==> config.mk <==
export PLATFORM = ihp-sg13g2
export DESIGN_NAME = dvi_capture
export DESIGN_NICKNAME = d
export VERILOG_FILES = /design/src/rtl/dvi_capture_pkg.sv /design/src/rtl/dvi_capture_sync_edge.sv /design/src/rtl/dvi_capture.sv
export SDC_FILE = /design/constraint.sdc
export NUM_CORES = 1
export LEC_CHECK = 0
export ABC_AREA = 0
export BUFFER_PORTS_ARGS = -buffer_cell sg13g2_buf_2
export CAP_MARGIN = 20
export CORE_ASPECT_RATIO = 1.5
export CORE_MARGIN = 24
export CORE_UTILIZATION = 25
export CTS_CLUSTER_SIZE = 5
export DETAILED_ROUTE_END_ITERATION = 8
export MAX_ROUTING_LAYER = Metal4
export PLACE_DENSITY_LB_ADDON = 0.12
export SLEW_MARGIN = 20
export SYNTH_ARGS = -nofsm -noshare
export SYNTH_HDL_FRONTEND = slang
export SYNTH_HIERARCHICAL = 1
export SYNTH_SLANG_ARGS = --single-unit
==> constraint.sdc <==
create_clock -name clk_25M -period 1.7 [get_ports clk_25M]
set_input_delay 0.255 -clock clk_25M [delete_from_list [all_inputs] [get_ports clk_25M]]
set_output_delay 0.255 -clock clk_25M [all_outputs]
set_load 0.005 [all_outputs]
==> src/rtl/dvi_capture_pkg.sv <==
// Shared types and defaults for the DVI/VGA capture path.
// Optional build macro: DVI_CAP_STATS_EN (line/frame statistics outputs).
package dvi_capture_pkg;

   localparam int unsigned H_ACT_DEF  = 640;
   localparam int unsigned V_ACT_DEF  = 480;
   localparam int unsigned CNT_W      = 12;
   localparam int unsigned STAT_W     = 10;

   typedef enum logic [1:0] {
      ST_IDLE    = 2'd0,
      ST_WAIT_VS = 2'd1,
      ST_CAPTURE = 2'd2
   } cap_state_e;

   // Number of words stored per decimated frame.
   function automatic int unsigned frame_words(input int unsigned h, input int unsigned v);
      return (h / 2) * (v / 2);
   endfunction

endpackage

==> src/rtl/dvi_capture_sync_edge.sv <==
// Input register stage for the capture path plus vsync-assertion and de-fall detection.
module dvi_capture_sync_edge #(
   parameter int unsigned DATA_W   = 24,
   parameter int unsigned SYNC_POL = 0
) (
   input  logic              clk,
   input  logic              rst,
   input  logic              hsync_in,
   input  logic              vsync_in,
   input  logic              de_in,
   input  logic [DATA_W-1:0] pix_in,
   output logic              hs_s1,
   output logic              de_s1,
   output logic [DATA_W-1:0] pix_s1,
   output logic              vs_edge_c,
   output logic              de_fall_c
);

   localparam logic VS_ACT = 1'(SYNC_POL);

   logic              hs1_q, hs1_d;
   logic              vs1_q, vs1_d;
   logic              vs2_q, vs2_d;
   logic              de1_q, de1_d;
   logic              de2_q, de2_d;
   logic [DATA_W-1:0] pix1_q, pix1_d;

   always_comb begin
      hs1_d  = hsync_in;
      vs1_d  = vsync_in;
      vs2_d  = vs1_q;
      de1_d  = de_in;
      de2_d  = de1_q;
      pix1_d = pix_in;
   end

   // Reset sync stages to their deasserted level so no edge fires out of reset.
   always_ff @(posedge clk) begin
      if (rst) begin
         hs1_q  <= ~VS_ACT;
         vs1_q  <= ~VS_ACT;
         vs2_q  <= ~VS_ACT;
         de1_q  <= 1'b0;
         de2_q  <= 1'b0;
         pix1_q <= '0;
      end else begin
         hs1_q  <= hs1_d;
         vs1_q  <= vs1_d;
         vs2_q  <= vs2_d;
         de1_q  <= de1_d;
         de2_q  <= de2_d;
         pix1_q <= pix1_d;
      end
   end

   assign hs_s1     = hs1_q;
   assign de_s1     = de1_q;
   assign pix_s1    = pix1_q;
   assign vs_edge_c = (vs1_q == VS_ACT) && (vs2_q != VS_ACT);
   assign de_fall_c = de2_q && !de1_q;

endmodule

==> src/rtl/dvi_capture.sv <==
// 640x480 DVI/VGA capture: 2:1 decimation in X and Y into ping-pong frame RAM banks.
// Optional build macro: DVI_CAP_STATS_EN adds line_len / frame_lines outputs.
module dvi_capture
   import dvi_capture_pkg::*;
#(
   parameter int unsigned H_ACT    = H_ACT_DEF,
   parameter int unsigned V_ACT    = V_ACT_DEF,
   parameter int unsigned SYNC_POL = 0,
   parameter int unsigned ADDR_W   = 17,
   parameter int unsigned DATA_W   = 24
) (
   input  logic              clk_25M,
   input  logic              rst,
   input  logic              arm,
   input  logic              hsync_in,
   input  logic              vsync_in,
   input  logic              de_in,
   input  logic [DATA_W-1:0] pix_in,
   output logic              wr_en,
   output logic [ADDR_W-1:0] wr_addr,
   output logic [DATA_W-1:0] wr_data,
   output logic              wr_bank,
   output logic              busy,
   output logic              frame_done,
   output logic              frame_err
`ifdef DVI_CAP_STATS_EN
   ,
   output logic [STAT_W-1:0] line_len,
   output logic [STAT_W-1:0] frame_lines
`endif
);

   localparam int unsigned ADDR_MAX = frame_words(H_ACT, V_ACT) - 1;

   logic              hs_s1, de_s1, vs_edge_c, de_fall_c;
   logic [DATA_W-1:0] pix_s1;
   logic              unused_hs;

   dvi_capture_sync_edge #(
      .DATA_W   (DATA_W),
      .SYNC_POL (SYNC_POL)
   ) u_sync_edge (
      .clk       (clk_25M),
      .rst       (rst),
      .hsync_in  (hsync_in),
      .vsync_in  (vsync_in),
      .de_in     (de_in),
      .pix_in    (pix_in),
      .hs_s1     (hs_s1),
      .de_s1     (de_s1),
      .pix_s1    (pix_s1),
      .vs_edge_c (vs_edge_c),
      .de_fall_c (de_fall_c)
   );

   // Framing is de-based; hsync is sampled but deliberately not consumed.
   assign unused_hs = hs_s1;

   cap_state_e        state_q, state_d;
   logic [CNT_W-1:0]  x_q, x_d;
   logic [CNT_W-1:0]  y_q, y_d;
   logic              err_q, err_d;
   logic [ADDR_W-1:0] addr_q, addr_d;
   logic              wr_en_q, wr_en_d;
   logic [ADDR_W-1:0] wr_addr_q, wr_addr_d;
   logic [DATA_W-1:0] wr_data_q, wr_data_d;
   logic              bank_q, bank_d;
   logic              busy_q, busy_d;
   logic              done_q, done_d;
   logic              ferr_q, ferr_d;

   always_comb begin
      state_d   = state_q;
      x_d       = x_q;
      y_d       = y_q;
      err_d     = err_q;
      addr_d    = addr_q;
      wr_en_d   = 1'b0;
      wr_addr_d = wr_addr_q;
      wr_data_d = wr_data_q;
      bank_d    = bank_q;
      done_d    = 1'b0;
      ferr_d    = 1'b0;

      unique case (state_q)
         ST_IDLE: begin
            if (arm) state_d = ST_WAIT_VS;
         end
         ST_WAIT_VS: begin
            if (!arm) begin
               state_d = ST_IDLE;
            end else if (vs_edge_c) begin
               state_d = ST_CAPTURE;
               x_d     = '0;
               y_d     = '0;
               addr_d  = '0;
               err_d   = 1'b0;
            end
         end
         ST_CAPTURE: begin
            if (!arm) begin
               state_d = ST_IDLE;
            end else if (vs_edge_c) begin
               // End of frame takes priority over any pixel in the same cycle.
               if ((y_q == CNT_W'(V_ACT)) && !err_q) begin
                  done_d = 1'b1;
                  bank_d = ~bank_q;
               end else begin
                  ferr_d = 1'b1;
               end
               x_d    = '0;
               y_d    = '0;
               addr_d = '0;
               err_d  = 1'b0;
            end else if (de_fall_c) begin
               if (x_q != CNT_W'(H_ACT)) err_d = 1'b1;
               x_d = '0;
               if (y_q != '1) y_d = y_q + CNT_W'(1);
            end else if (de_s1) begin
               if (!x_q[0] && !y_q[0] && (x_q < CNT_W'(H_ACT)) && (y_q < CNT_W'(V_ACT))) begin
                  wr_en_d   = 1'b1;
                  wr_addr_d = addr_q;
                  wr_data_d = pix_s1;
                  if (addr_q != ADDR_W'(ADDR_MAX)) addr_d = addr_q + ADDR_W'(1);
               end
               if (x_q != '1) x_d = x_q + CNT_W'(1);
            end
         end
         default: state_d = ST_IDLE;
      endcase

      busy_d = (state_d != ST_IDLE);
   end

   always_ff @(posedge clk_25M) begin
      if (rst) begin
         state_q   <= ST_IDLE;
         x_q       <= '0;
         y_q       <= '0;
         err_q     <= 1'b0;
         addr_q    <= '0;
         wr_en_q   <= 1'b0;
         wr_addr_q <= '0;
         wr_data_q <= '0;
         bank_q    <= 1'b0;
         busy_q    <= 1'b0;
         done_q    <= 1'b0;
         ferr_q    <= 1'b0;
      end else begin
         state_q   <= state_d;
         x_q       <= x_d;
         y_q       <= y_d;
         err_q     <= err_d;
         addr_q    <= addr_d;
         wr_en_q   <= wr_en_d;
         wr_addr_q <= wr_addr_d;
         wr_data_q <= wr_data_d;
         bank_q    <= bank_d;
         busy_q    <= busy_d;
         done_q    <= done_d;
         ferr_q    <= ferr_d;
      end
   end

   assign wr_en      = wr_en_q;
   assign wr_addr    = wr_addr_q;
   assign wr_data    = wr_data_q;
   assign wr_bank    = bank_q;
   assign busy       = busy_q;
   assign frame_done = done_q;
   assign frame_err  = ferr_q;

`ifdef DVI_CAP_STATS_EN
   logic [STAT_W-1:0] line_len_q, line_len_d;
   logic [STAT_W-1:0] frame_lines_q, frame_lines_d;

   // Statistics only follow edges seen while capturing.
   always_comb begin
      line_len_d    = line_len_q;
      frame_lines_d = frame_lines_q;
      if (state_q == ST_CAPTURE) begin
         if (de_fall_c) line_len_d = STAT_W'(x_q);
         if (vs_edge_c) frame_lines_d = STAT_W'(y_q);
      end
   end

   always_ff @(posedge clk_25M) begin
      if (rst) begin
         line_len_q    <= '0;
         frame_lines_q <= '0;
      end else begin
         line_len_q    <= line_len_d;
         frame_lines_q <= frame_lines_d;
      end
   end

   assign line_len    = line_len_q;
   assign frame_lines = frame_lines_q;
`endif

endmodule

# After elaboration in Yosys (flattened, before gate mapping)
# Index checks and enable logic that the tools add are counted.
# op_classes
add_sub_neg	3
n_lt_le_gt_ge	2
n_bitwise	7
mux	37
n_eq_ne	19
reduce_logical	21
# op_table
operator	n
two-way mux 17 bit	8
two-way mux 12 bit	11
case mux 12 bit (2 select lines)	2
case mux 17 bit (2 select lines)	1
adder 12 x 1 -> 12 bit, second input constant	2
inequality test 12 bit, second input constant	2
AND reduction 6 bit	4
inequality test 3 x 2 -> 1 bit, second input constant	6
adder 17 x 1 -> 17 bit, second input constant	1
inequality test 17 bit, second input constant	1
== test 12 x 9 -> 1 bit, second input constant	1
less-than comparator 12 x 10 -> 1 bit, second input constant	1
less-than comparator 12 x 9 -> 1 bit, second input constant	1
inequality test 12 x 10 -> 1 bit, second input constant	1
two-way mux 1 bit	9
two-way mux 2 bit	4
AND reduction 8 bit	1
inverter 1 bit	7
logical AND 1 bit	6
case mux 2 bit (3 select lines)	1
OR reduction 6 bit	1
logical NOT 1 bit	4
inequality test 2 bit, second input constant	2
inequality test 4 x 2 -> 1 bit, second input constant	1
10 further kinds	11
# word_totals
reg_bits	118
wordCells	106
in_bits	30
output_inout_bits	46

# Depth between registers and ports, before layout
# Gate-level depths: netlist of the first run.
# depth
depth_word	10
depth_mapped	11
depth_no_buf	7

# Cells and area by module
# The synthesis of the first run kept the hierarchy.
# by_module_without_submodules
module	area_each_um2	n_inst	cells_per_inst	seq_area_each_um2
dvi_capture	8770.8	1	498	4409.0
dvi_capture_sync_edge	1850.7	1	64	1420.7

# Worst setup path after synthesis of the first run
# No wires, ideal clock.
# synth_path
path_type	reg-to-reg
start	reg u_sync_edge.vs2_q
end	reg wr_addr_q[13] (netlist: wr_addr[13])
arrival_ns	1.233
path_stages_with_launch	10
synth_period_minus_slack_ns	1.361
path_slack_ns	0.339
setup_ns	0.128
path_buffers	3
required_ns	1.572
path_cell_list	dfrbpq_1 nor2b_1 buf_8 nand3b_1 a21o_1 buf_4 nor3_2 buf_8 nand2_2 a21oi_2
# synth_via
elab_chain_len	3
# synth_rtl
element	line_no	source
start: declaration	dvi_capture_sync_edge.sv:23	logic vs2_q, vs2_d;
start signal: assignment	dvi_capture_sync_edge.sv:42	vs2_q <= ~VS_ACT;
start signal: assignment	dvi_capture_sync_edge.sv:49	vs2_q <= vs2_d;
logical AND 1 bit	dvi_capture_sync_edge.sv:59	assign vs_edge_c = (vs1_q == VS_ACT) && (vs2_q != VS_ACT);
named net vs_edge_c	dvi_capture.sv:35	logic hs_s1, de_s1, vs_edge_c, de_fall_c;
inverter 1 bit (no line)	--	
AND reduction 6 bit (no line)	--	
end signal: assignment	dvi_capture.sv:156	wr_addr_q <= wr_addr_d;
end: declaration	dvi_capture.sv:65	logic [ADDR_W-1:0] wr_addr_q, wr_addr_d;
# The timed path passes the listed nets, and every way through them passes these cells.
# A chain may end at the register's enable or synchronous reset.

# Worst setup path after layout of the first run
# layout_path
start	reg x_q[10]
end	reg addr_q[6]
# layout_via
elab_chain_len	5
# layout_rtl
element	line_no	source
start: declaration	dvi_capture.sv:60	logic [CNT_W-1:0] x_q, x_d;
start signal: assignment	dvi_capture.sv:138	x_q <= '0;
start signal: assignment	dvi_capture.sv:151	x_q <= x_d;
less-than comparator 12 x 10 -> 1 bit	dvi_capture.sv:120	if (!x_q[0] && !y_q[0] && (x_q < CNT_W'(H_ACT)) && (y_q < CNT_W'(V_ACT))) begin
logical AND 1 bit (2 in series)	dvi_capture.sv:120	
inequality test 3 x 2 -> 1 bit (no line)	--	
AND reduction 8 bit (no line)	--	
end signal: assignment	dvi_capture.sv:154	addr_q <= addr_d;
end: declaration	dvi_capture.sv:63	logic [ADDR_W-1:0] addr_q, addr_d;
# No other way between the ends.

==> results.cfg, run 1 <==
[run_status]
status = finished, violations left
violations = max-fanout violations

[placed_design]
dp_hpwl_um = 15000
gp_congestion = 0.603
dp_cells = 756
portBuffers = 74

[setup_path]
start_kind = flop
r2r_cells = 7
cp_slowest_cell = or4_1
rrSetupSlack_ns = 0.13
cp-end-kind = flop
crit_path_cell_trace = nor4_1, nand4_1, buf_2, or4_1, nor4_2, xnor2_1, nor2_1
path_class = flop to flop
required_ns = 1.95
worstPathArrival_ns = 1.82
cp_max_fo = 7
cp-startpoint = x_q[10]
max_stage_delay_ns = 0.33
r2r_start = x_q[10]
worstReg2RegEnd = addr_q[6]

[layout]
diodes = 0
drive_above_1_share_pct = 29.4
area_growth_pct = 27.3
finish.utilization_pct = 32.7
final_nets = 842
final_cell_count_no_fill = 820
fillers = 2739

[timing]
max-slew-margin-rel_pct = 86.7
setup_tns_ns = 0
fin_crit_sh_pct = 92.4
drv_fanout = 1
rsz0062_at_grt = no
fmax_mhz = 637
hold_viol_final = 0
min_period_ns = 1.57
tightest_slew_ns = 0.335
skew_ns = 0.00689
setup_viol_count_final = 0
drv_slew = 0

[routing]
drc = 0
detail_route.iter0.violations = 149
drt-metal2-wl_um = 10800
viasPerCell = 5.22
final_antenna_net_count = 0
wl_per_cell_um = 24.0
routed-via-count = 4278
drt-pass1-iter-count = 6
wl_metal3_um = 8710
wl_metal4_um = 210
top_layer_used = Metal4
drt-total-wl_um = 19700

[global_routing]
grt_pass1_wl_um = 30800
grtUsageTotal_pct = 5.85
gr-total-overflow = 0
first_global_vias = 4612
grt_start_max_net_pins = 17
grt_antenna_before_repair = 0

[floorplan]
ios = 76
die_w_um = 216
core_mm2 = 0.0412
tap_cells = 0
start_util_pct = 25.7
die_area_mm2 = 0.0647
num_rows = 65
chipHeight_um = 300

[power]
p_switching_mw = 1.21
vdd_drop_max_mv = 6.27
powerDensity_mw_per_mm2 = 585
p_leak_nw = 1790
combPwrFrac_pct = 1.9
seq_power_share_pct = 48.4
p_int_mw = 6.65
sw_frac_of_total_pct = 15.4
power.total_mw = 7.87
pwr-share-clk_pct = 49.8

[run]
cap_violations = 0

[clock_tree]
ctsHtreeMaxLevel = 5
clk_pin_slew_worst_paths_ns = 0.02
clock_path_buffers = 3
clock_sinks = 118
cts_buffers = 49
tritoncts = done
root_buffer = buf_8
clk_latency_ns = 0.37

[min_path]
hold_end = u_sync_edge/pix_s1[22]
whs_path_depth = 2
hp-class = input pin to flop
hp-start = pix_in[22]

[synthesis]
yosysWarnings = 4
synth_area_mm2 = 0.0106
post_synth.cell_area_avg_um2 = 18.9
syn_inst = 560
-- metrics by stage --
step	area (µm²)	worst slack, ns	hold WS (ns)
after floorplan	11400	0.339	0.262
after global placement	11800	0.117	0.266
after detailed placement	11800	0.108	0.269
after CTS	13400	0.109	0.00151
after global routing	13500	0.00357	0.000631
final	13500	0.130	0.0364
-- final cells by class --
cell class                      count  area [µm²]  share of cell area [%]
Sequential cell                   118        5780                    43.0
Multi-Input combinational cell    388        4060                    30.1
Clock buffer                       49        1500                    11.2
Timing Repair Buffer              124        1130                    8.40
Tie cell                          118         856                    6.37
Inverter                           13        70.8                   0.526
Clock inverter                     10        54.4                   0.405
-- layout by cell type, fill, tap and decap left out, types with 16 or more instances in the layout --
cell type,instances
a21oi_1,19
a21oi_2,42
buf_1,36
buf_16,16
buf_2,80
buf_8,35
dfrbpq_1,118
inv_1,23
nand2_1,65
nand2_2,41
nand2b_1,17
nor2_1,27
nor2b_1,24
nor3_1,17
o21ai_1,27
tiehi,118
-- routing by layer --
metal	up-vias	global-route usage, %
Metal1	2371	-
Metal2	1860	10.4
Metal3	47	6.91
Metal4	0	0.0203
Metal5	-	-
-- critical path: cells and delay by family, from the launching register on --
| family | cells | cell delay [ns] |
|---|---|---|
| xor+xnor | 1 | 0.13 |
| flops | 1 | 0.21 |
| simple gates | 5 | 0.94 |
| buf+inv | 1 | 0.16 |
-- flip-flops by register name (all words and copies together), names as in the netlist, 2 cells and up --
| name | flops |
|---|---|
| addr_q | 17 |
| wr_addr | 17 |
| wr_data | 24 |
| x_q | 12 |
| y_q | 12 |
| u_sync_edge/pix_s1 | 24 |
| state_q | 2 |
-- power groups by stage --
stage	Combinational, mW	Clock, mW	Sequential [mW]
2_1_floorplan	0.106	0	3.83
3_3_place_gp	0.137	0	3.83
3_5_place_dp	0.138	0	3.83
4_1_cts	0.139	4.00	3.80
5_1_grt	0.167	4.16	3.80
6_report	0.147	3.92	3.80
-- timing repair --
item                       4_1_cts  5_1_grt
hold endpoints to repair         0        5
gates resized for setup          0        1
setup endpoints to repair        0        6
hold buffers                     0        5
setup buffers                    0        0
-- how the worst max path moves through the flow --
stage | endpoint | slack, ns | depth (start not counted)
2_1_floorplan | wr_addr[13] | 0.34 | 9
3_3_place_gp | wr_data[20] | 0.12 | 9
3_5_place_dp | addr_q[6] | 0.11 | 7
4_1_cts | addr_q[6] | 0.11 | 7
5_1_grt | y_q[0] | 0.004 | 8
6_report | addr_q[6] | 0.13 | 7
Note: power is estimated with default switching activity, not from simulation.
==> run 2, diff against run 1 <==
==> constraint.sdc (replaced) <==
create_clock -name clk_25M -period 1.7 [get_ports clk_25M]
set_input_delay 0.085 -clock clk_25M [delete_from_list [all_inputs] [get_ports clk_25M]]
set_output_delay 0.085 -clock clk_25M [all_outputs]
set_load 0.005 [all_outputs]
==> run 2 against run 1 <==
  * The run still ends with max-fanout violations unresolved
  * Setup slack gained 0.027 ns
  * Fmax grew 1.8%
  * Sequential share of layout area shrank 1.3 points
  * Sequential cell count is the same
  * Critical path depth is the same
  * Highest routed layer unchanged
==> results.cfg, run 2 (synthesis results as in run 1) <==
[run_status]
status = finished, violations left
violations = max-fanout violations

[setup_path]
cp-startpoint = y_q[5]
worstPathArrival_ns = 1.78
start_kind = flop
required_ns = 1.93
path_class = flop to flop
crit_path_cell_trace = nand4_1, nor4_1, a221oi_1, buf_8, o21ai_1, nand3b_1, o21ai_1
cp_slowest_cell = nor4_1
max_stage_delay_ns = 0.33
cp-end-kind = flop
r2r_start = y_q[5]
cp_max_fo = 7
cpMostUsedCell = o21ai_1

[clock_tree]
clock_sinks = 118
clock_path_buffers = 3
clk_pin_slew_worst_paths_ns = 0.02
cts_buffers = 49
root_buffer = buf_8
ctsHtreeMaxLevel = 5
post_cts_resized = 0
clk_latency_ns = 0.37
cts_setup_buffers = 0
tritoncts = done

[min_path]
hp-start = pix_in[20]
hp-class = input pin to flop

[timing]
drv_slew = 0
setup_tns_ns = 0
drv_fanout = 1
hold_ws_ns = 0.246
fmax_mhz = 648
max-slew-margin-rel_pct = 85.3
skew_ns = 0.00346
min_period_ns = 1.54
hold_viol_final = 0
rsz0062_at_grt = no
layout_setup_ws_ns = 0.157
setup_viol_count_final = 0
tightest_slew_ns = 0.370
fin_crit_sh_pct = 90.8

[routing]
drc = 0
detail_route.iter0.violations = 148
drt-total-wl_um = 19400
wl_per_cell_um = 22.9
viasPerCell = 5.16
drt-pass1-iter-count = 4
routed-via-count = 4359
final_antenna_net_count = 0

[run]
cap_violations = 0

[layout]
drive_above_1_share_pct = 28.6
area_growth_pct = 31.2
diodes = 0
final_cell_mix = dfrbpq_1, tiehi, buf_2, nand2_1, a21oi_2
final_nets = 867

[floorplan]
core_mm2 = 0.0412
die_area_mm2 = 0.0647
chipHeight_um = 300
die_w_um = 216
start_util_pct = 25.7
tap_cells = 0
num_rows = 65
ios = 76

[placed_design]
pre_cts_slack_ns = 0.157
dp_hpwl_um = 14700
gp_congestion = 0.608
portBuffers = 74

[global_routing]
grt_antenna_before_repair = 0
gr-total-overflow = 0
grt_start_max_net_pins = 17
grt_pass1_wl_um = 30900
grtUsageTotal_pct = 5.84
first_global_vias = 4765

[power]
vdd_drop_max_mv = 10.1
power.total_mw = 7.88
powerDensity_mw_per_mm2 = 569
p_leak_nw = 1780
==> run 2: worst paths after layout <==
kind                            endpoint  slack, ns  depth (start not counted)
setup / recovery                  y_q[1]       0.16                          7
hold reg to reg               wr_data[7]       0.27                          2
setup reg to reg                  y_q[1]       0.16                          7
hold / removal    u_sync_edge/pix_s1[20]       0.25                          3
==> run 2: metrics by stage <==
stage	utilization, %	instances	cell area [µm²]
after detailed placement	28.7	757	11800
after CTS	33.7	845	13900
after global routing	33.7	845	13900
after global placement	28.7	757	11800
final	33.7	845	13900
after floorplan	-	676	11400
==> run 2: power by group <==
group	switching [mW]	total, mW	internal, mW
Combinational	0.0922	0.181	0.0886
Sequential	0.00923	3.80	3.79
Clock	1.09	3.90	2.80
Total	1.20	7.88	6.68
==> run 2: routing by layer <==
metal / wire length [µm] / track usage (%)
Metal2: 10400 / 10.2
Metal3: 8660 / 7.04
Metal4: 303 / 0.0271
Metal5: 0 / -
==> run 2: repair_timing <==
item,in CTS,in global routing
hold buffers,29,0
setup endpoints to repair,0,0
hold endpoints to repair,31,0
==> run 2: cell type report <==
type | instances | area [µm²]
Inverter | 13 | 70.8
Clock inverter | 10 | 54.4
Tie cell | 118 | 856
Multi-Input combinational cell | 388 | 4040
Timing Repair Buffer | 149 | 1550
Fill cell | 2701 | 27300
Sequential cell | 118 | 5780
Clock buffer | 49 | 1500
==> run 2: worst max-delay path: cells and delay by family, from the launching register on <==
kind | cells | cell delay [ns]
AOI/OAI and AO/OA | 3 | 0.36
buffers and inverters | 1 | 0.15
DFF | 1 | 0.22
and+or+nand+nor | 3 | 0.69
==> run 3, diff against run 2 <==
CTS_BUF_LIST = sg13g2_buf_16   (was default)
clock period = 1.8 ns   (was 1.7 ns; I/O delays follow)
==> run 3 against run 2 <==
  * Sequential cell count unchanged
  * Fmax fell by 2.8%
  * Register-to-register slack gained 0.05 ns
  * Clock-buffer cell count unchanged
  * Via count fell by 1.7%
  * Critical path type unchanged
  * Clock power rose by 34%
  * The run still ends with max-fanout violations unresolved
  * Largest power group unchanged
  * First-iteration DRC count shrank 31%
  * Clock skew hardly changed
  * Critical path depth is 2 higher
  * Final cell count fell by 0.12%
  * Setup slack better by 0.055 ns
==> results.cfg, run 3 (synthesis results as in run 1) <==
[global_routing]
grtUsageTotal_pct = 5.93
grt_pass1_wl_um = 31200
first_global_vias = 4738
grt_antenna_before_repair = 0
gr-total-overflow = 0
grt_start_max_net_pins = 17

[layout]
fillers = 2616
final_nets = 866
final_cell_mix = dfrbpq_1, tiehi, buf_2, nand2_1, buf_16
drive_above_1_share_pct = 28.2
area_growth_pct = 37.5
diodes = 0
finish.utilization_pct = 35.3

[run]
cap_violations = 0

[clock_tree]
cts_buffers = 49
clock_sinks = 118
clk_latency_ns = 0.29
root_buffer = buf_16
tritoncts = done
clock_path_buffers = 3
ctsHtreeMaxLevel = 5
clk_pin_slew_worst_paths_ns = 0.02
cts_setup_buffers = 0

[routing]
final_antenna_net_count = 0
drc = 0
viasPerCell = 5.08
routed-via-count = 4287
wl_per_cell_um = 23.2
drt-total-wl_um = 19600
detail_route.iter0.violations = 102
drt-pass1-iter-count = 4

[run_status]
violations = max-fanout violations
status = finished, violations left

[floorplan]
core_mm2 = 0.0412
die_area_mm2 = 0.0647
die_w_um = 216
ios = 76
num_rows = 65
tap_cells = 0
chipHeight_um = 300
start_util_pct = 25.7

[setup_path]
cp_slowest_cell = nand4_1
start_kind = flop
required_ns = 1.96
cp-end-kind = flop
path_class = flop to flop
crit_buf_inv = 3
crit_path_cell_trace = nand4_1, nand4_1, buf_1, nor2_2, nand2_1, buf_4, buf_1, nand2_1, a21oi_2
cp_max_fo = 8
cp_top_family = simple AND/OR/NAND/NOR gates
rrSetupSlack_ns = 0.21
max_stage_delay_ns = 0.28
worstPathArrival_ns = 1.75

[timing]
tightest_slew_ns = 0.293
min_period_ns = 1.59
skew_ns = 0.00304
hold_viol_final = 0
fmax_mhz = 630
rsz0062_at_grt = no
fin_crit_sh_pct = 88.2
setup_tns_ns = 0
drv_fanout = 1
drv_slew = 0
setup_viol_count_final = 0
max-slew-margin-rel_pct = 88.3

[min_path]
hp-class = input pin to flop

[placed_design]
dp_hpwl_um = 14700
gp_congestion = 0.609
portBuffers = 74

[power]
powerDensity_mw_per_mm2 = 618
p_leak_nw = 1770
power.total_mw = 8.97
vdd_drop_max_mv = 6.13
[run 3: cell count changes in the layout (fill, tap and decap cells not counted)]
cell / change
buf_1: +4
buf_16: +33
buf_2: -4
buf_4: +3
buf_8: -36
dlygate4sd3_1: -1
[run 3: worst reg2reg max path, stage delays in order (launching register included)]
cell,delay (ns)
dfrbpq_1,0.22
nand4_1,0.28
nand4_1,0.12
buf_1,0.19
nor2_2,0.07
nand2_1,0.05
buf_4,0.14
buf_1,0.18
nand2_1,0.11
a21oi_2,0.08
[run 3: area by class of cell]
class	instances	area (µm²)	share of cell area, %
Tie cell	118	856	5.90
Sequential cell	118	5780	39.8
Clock inverter	10	54.4	0.375
Multi-Input combinational cell	388	4040	27.8
Timing Repair Buffer	148	1500	10.3
Clock buffer	49	2220	15.3
Inverter	13	70.8	0.487
[run 3: repair_timing]
action	4_1_cts	5_1_grt
hold buffers	28	0
endpoints found under the setup margin	0	0
gates resized for setup	0	0
hold endpoints to repair	29	0
[run 3: path summary, 6_finish.rpt]
kind,depth (start not counted),start,endpoint
setup / recovery,9,y_q[5],wr_data[4]
hold / removal,3,rst,u_sync_edge/pix_s1[12]
setup reg to reg,9,y_q[5],wr_data[4]
hold reg to reg,2,u_sync_edge/pix_s1[9],wr_data[9]
[run 3: report_power, final]
group	switching (mW)	internal, mW	total [mW]
Combinational	0.0866	0.0814	0.168
Sequential	0.00895	3.59	3.60
Clock	1.26	3.95	5.21
[run 3: layer usage]
layer / track usage, % / up-vias / wire, µm
Metal2: 10.6 / 1832 / 10900
Metal3: 6.90 / 29 / 8540
Metal4: 0 / 0 / 100
Metal1: - / 2426 / -
Metal5: - / - / 0
[run 3: through the flow]
step | area (µm²) | hold WS (ns) | worst slack (ns) | std cells
after global routing | 14500 | 0.131 | 0.00230 | 844
after CTS | 14500 | 0.117 | 0.167 | 844
final | 14500 | 0.128 | 0.212 | 844
after global placement | 11800 | 0.246 | 0.215 | 757
after floorplan | 11400 | 0.179 | 0.439 | 676
after detailed placement | 11800 | 0.247 | 0.184 | 757
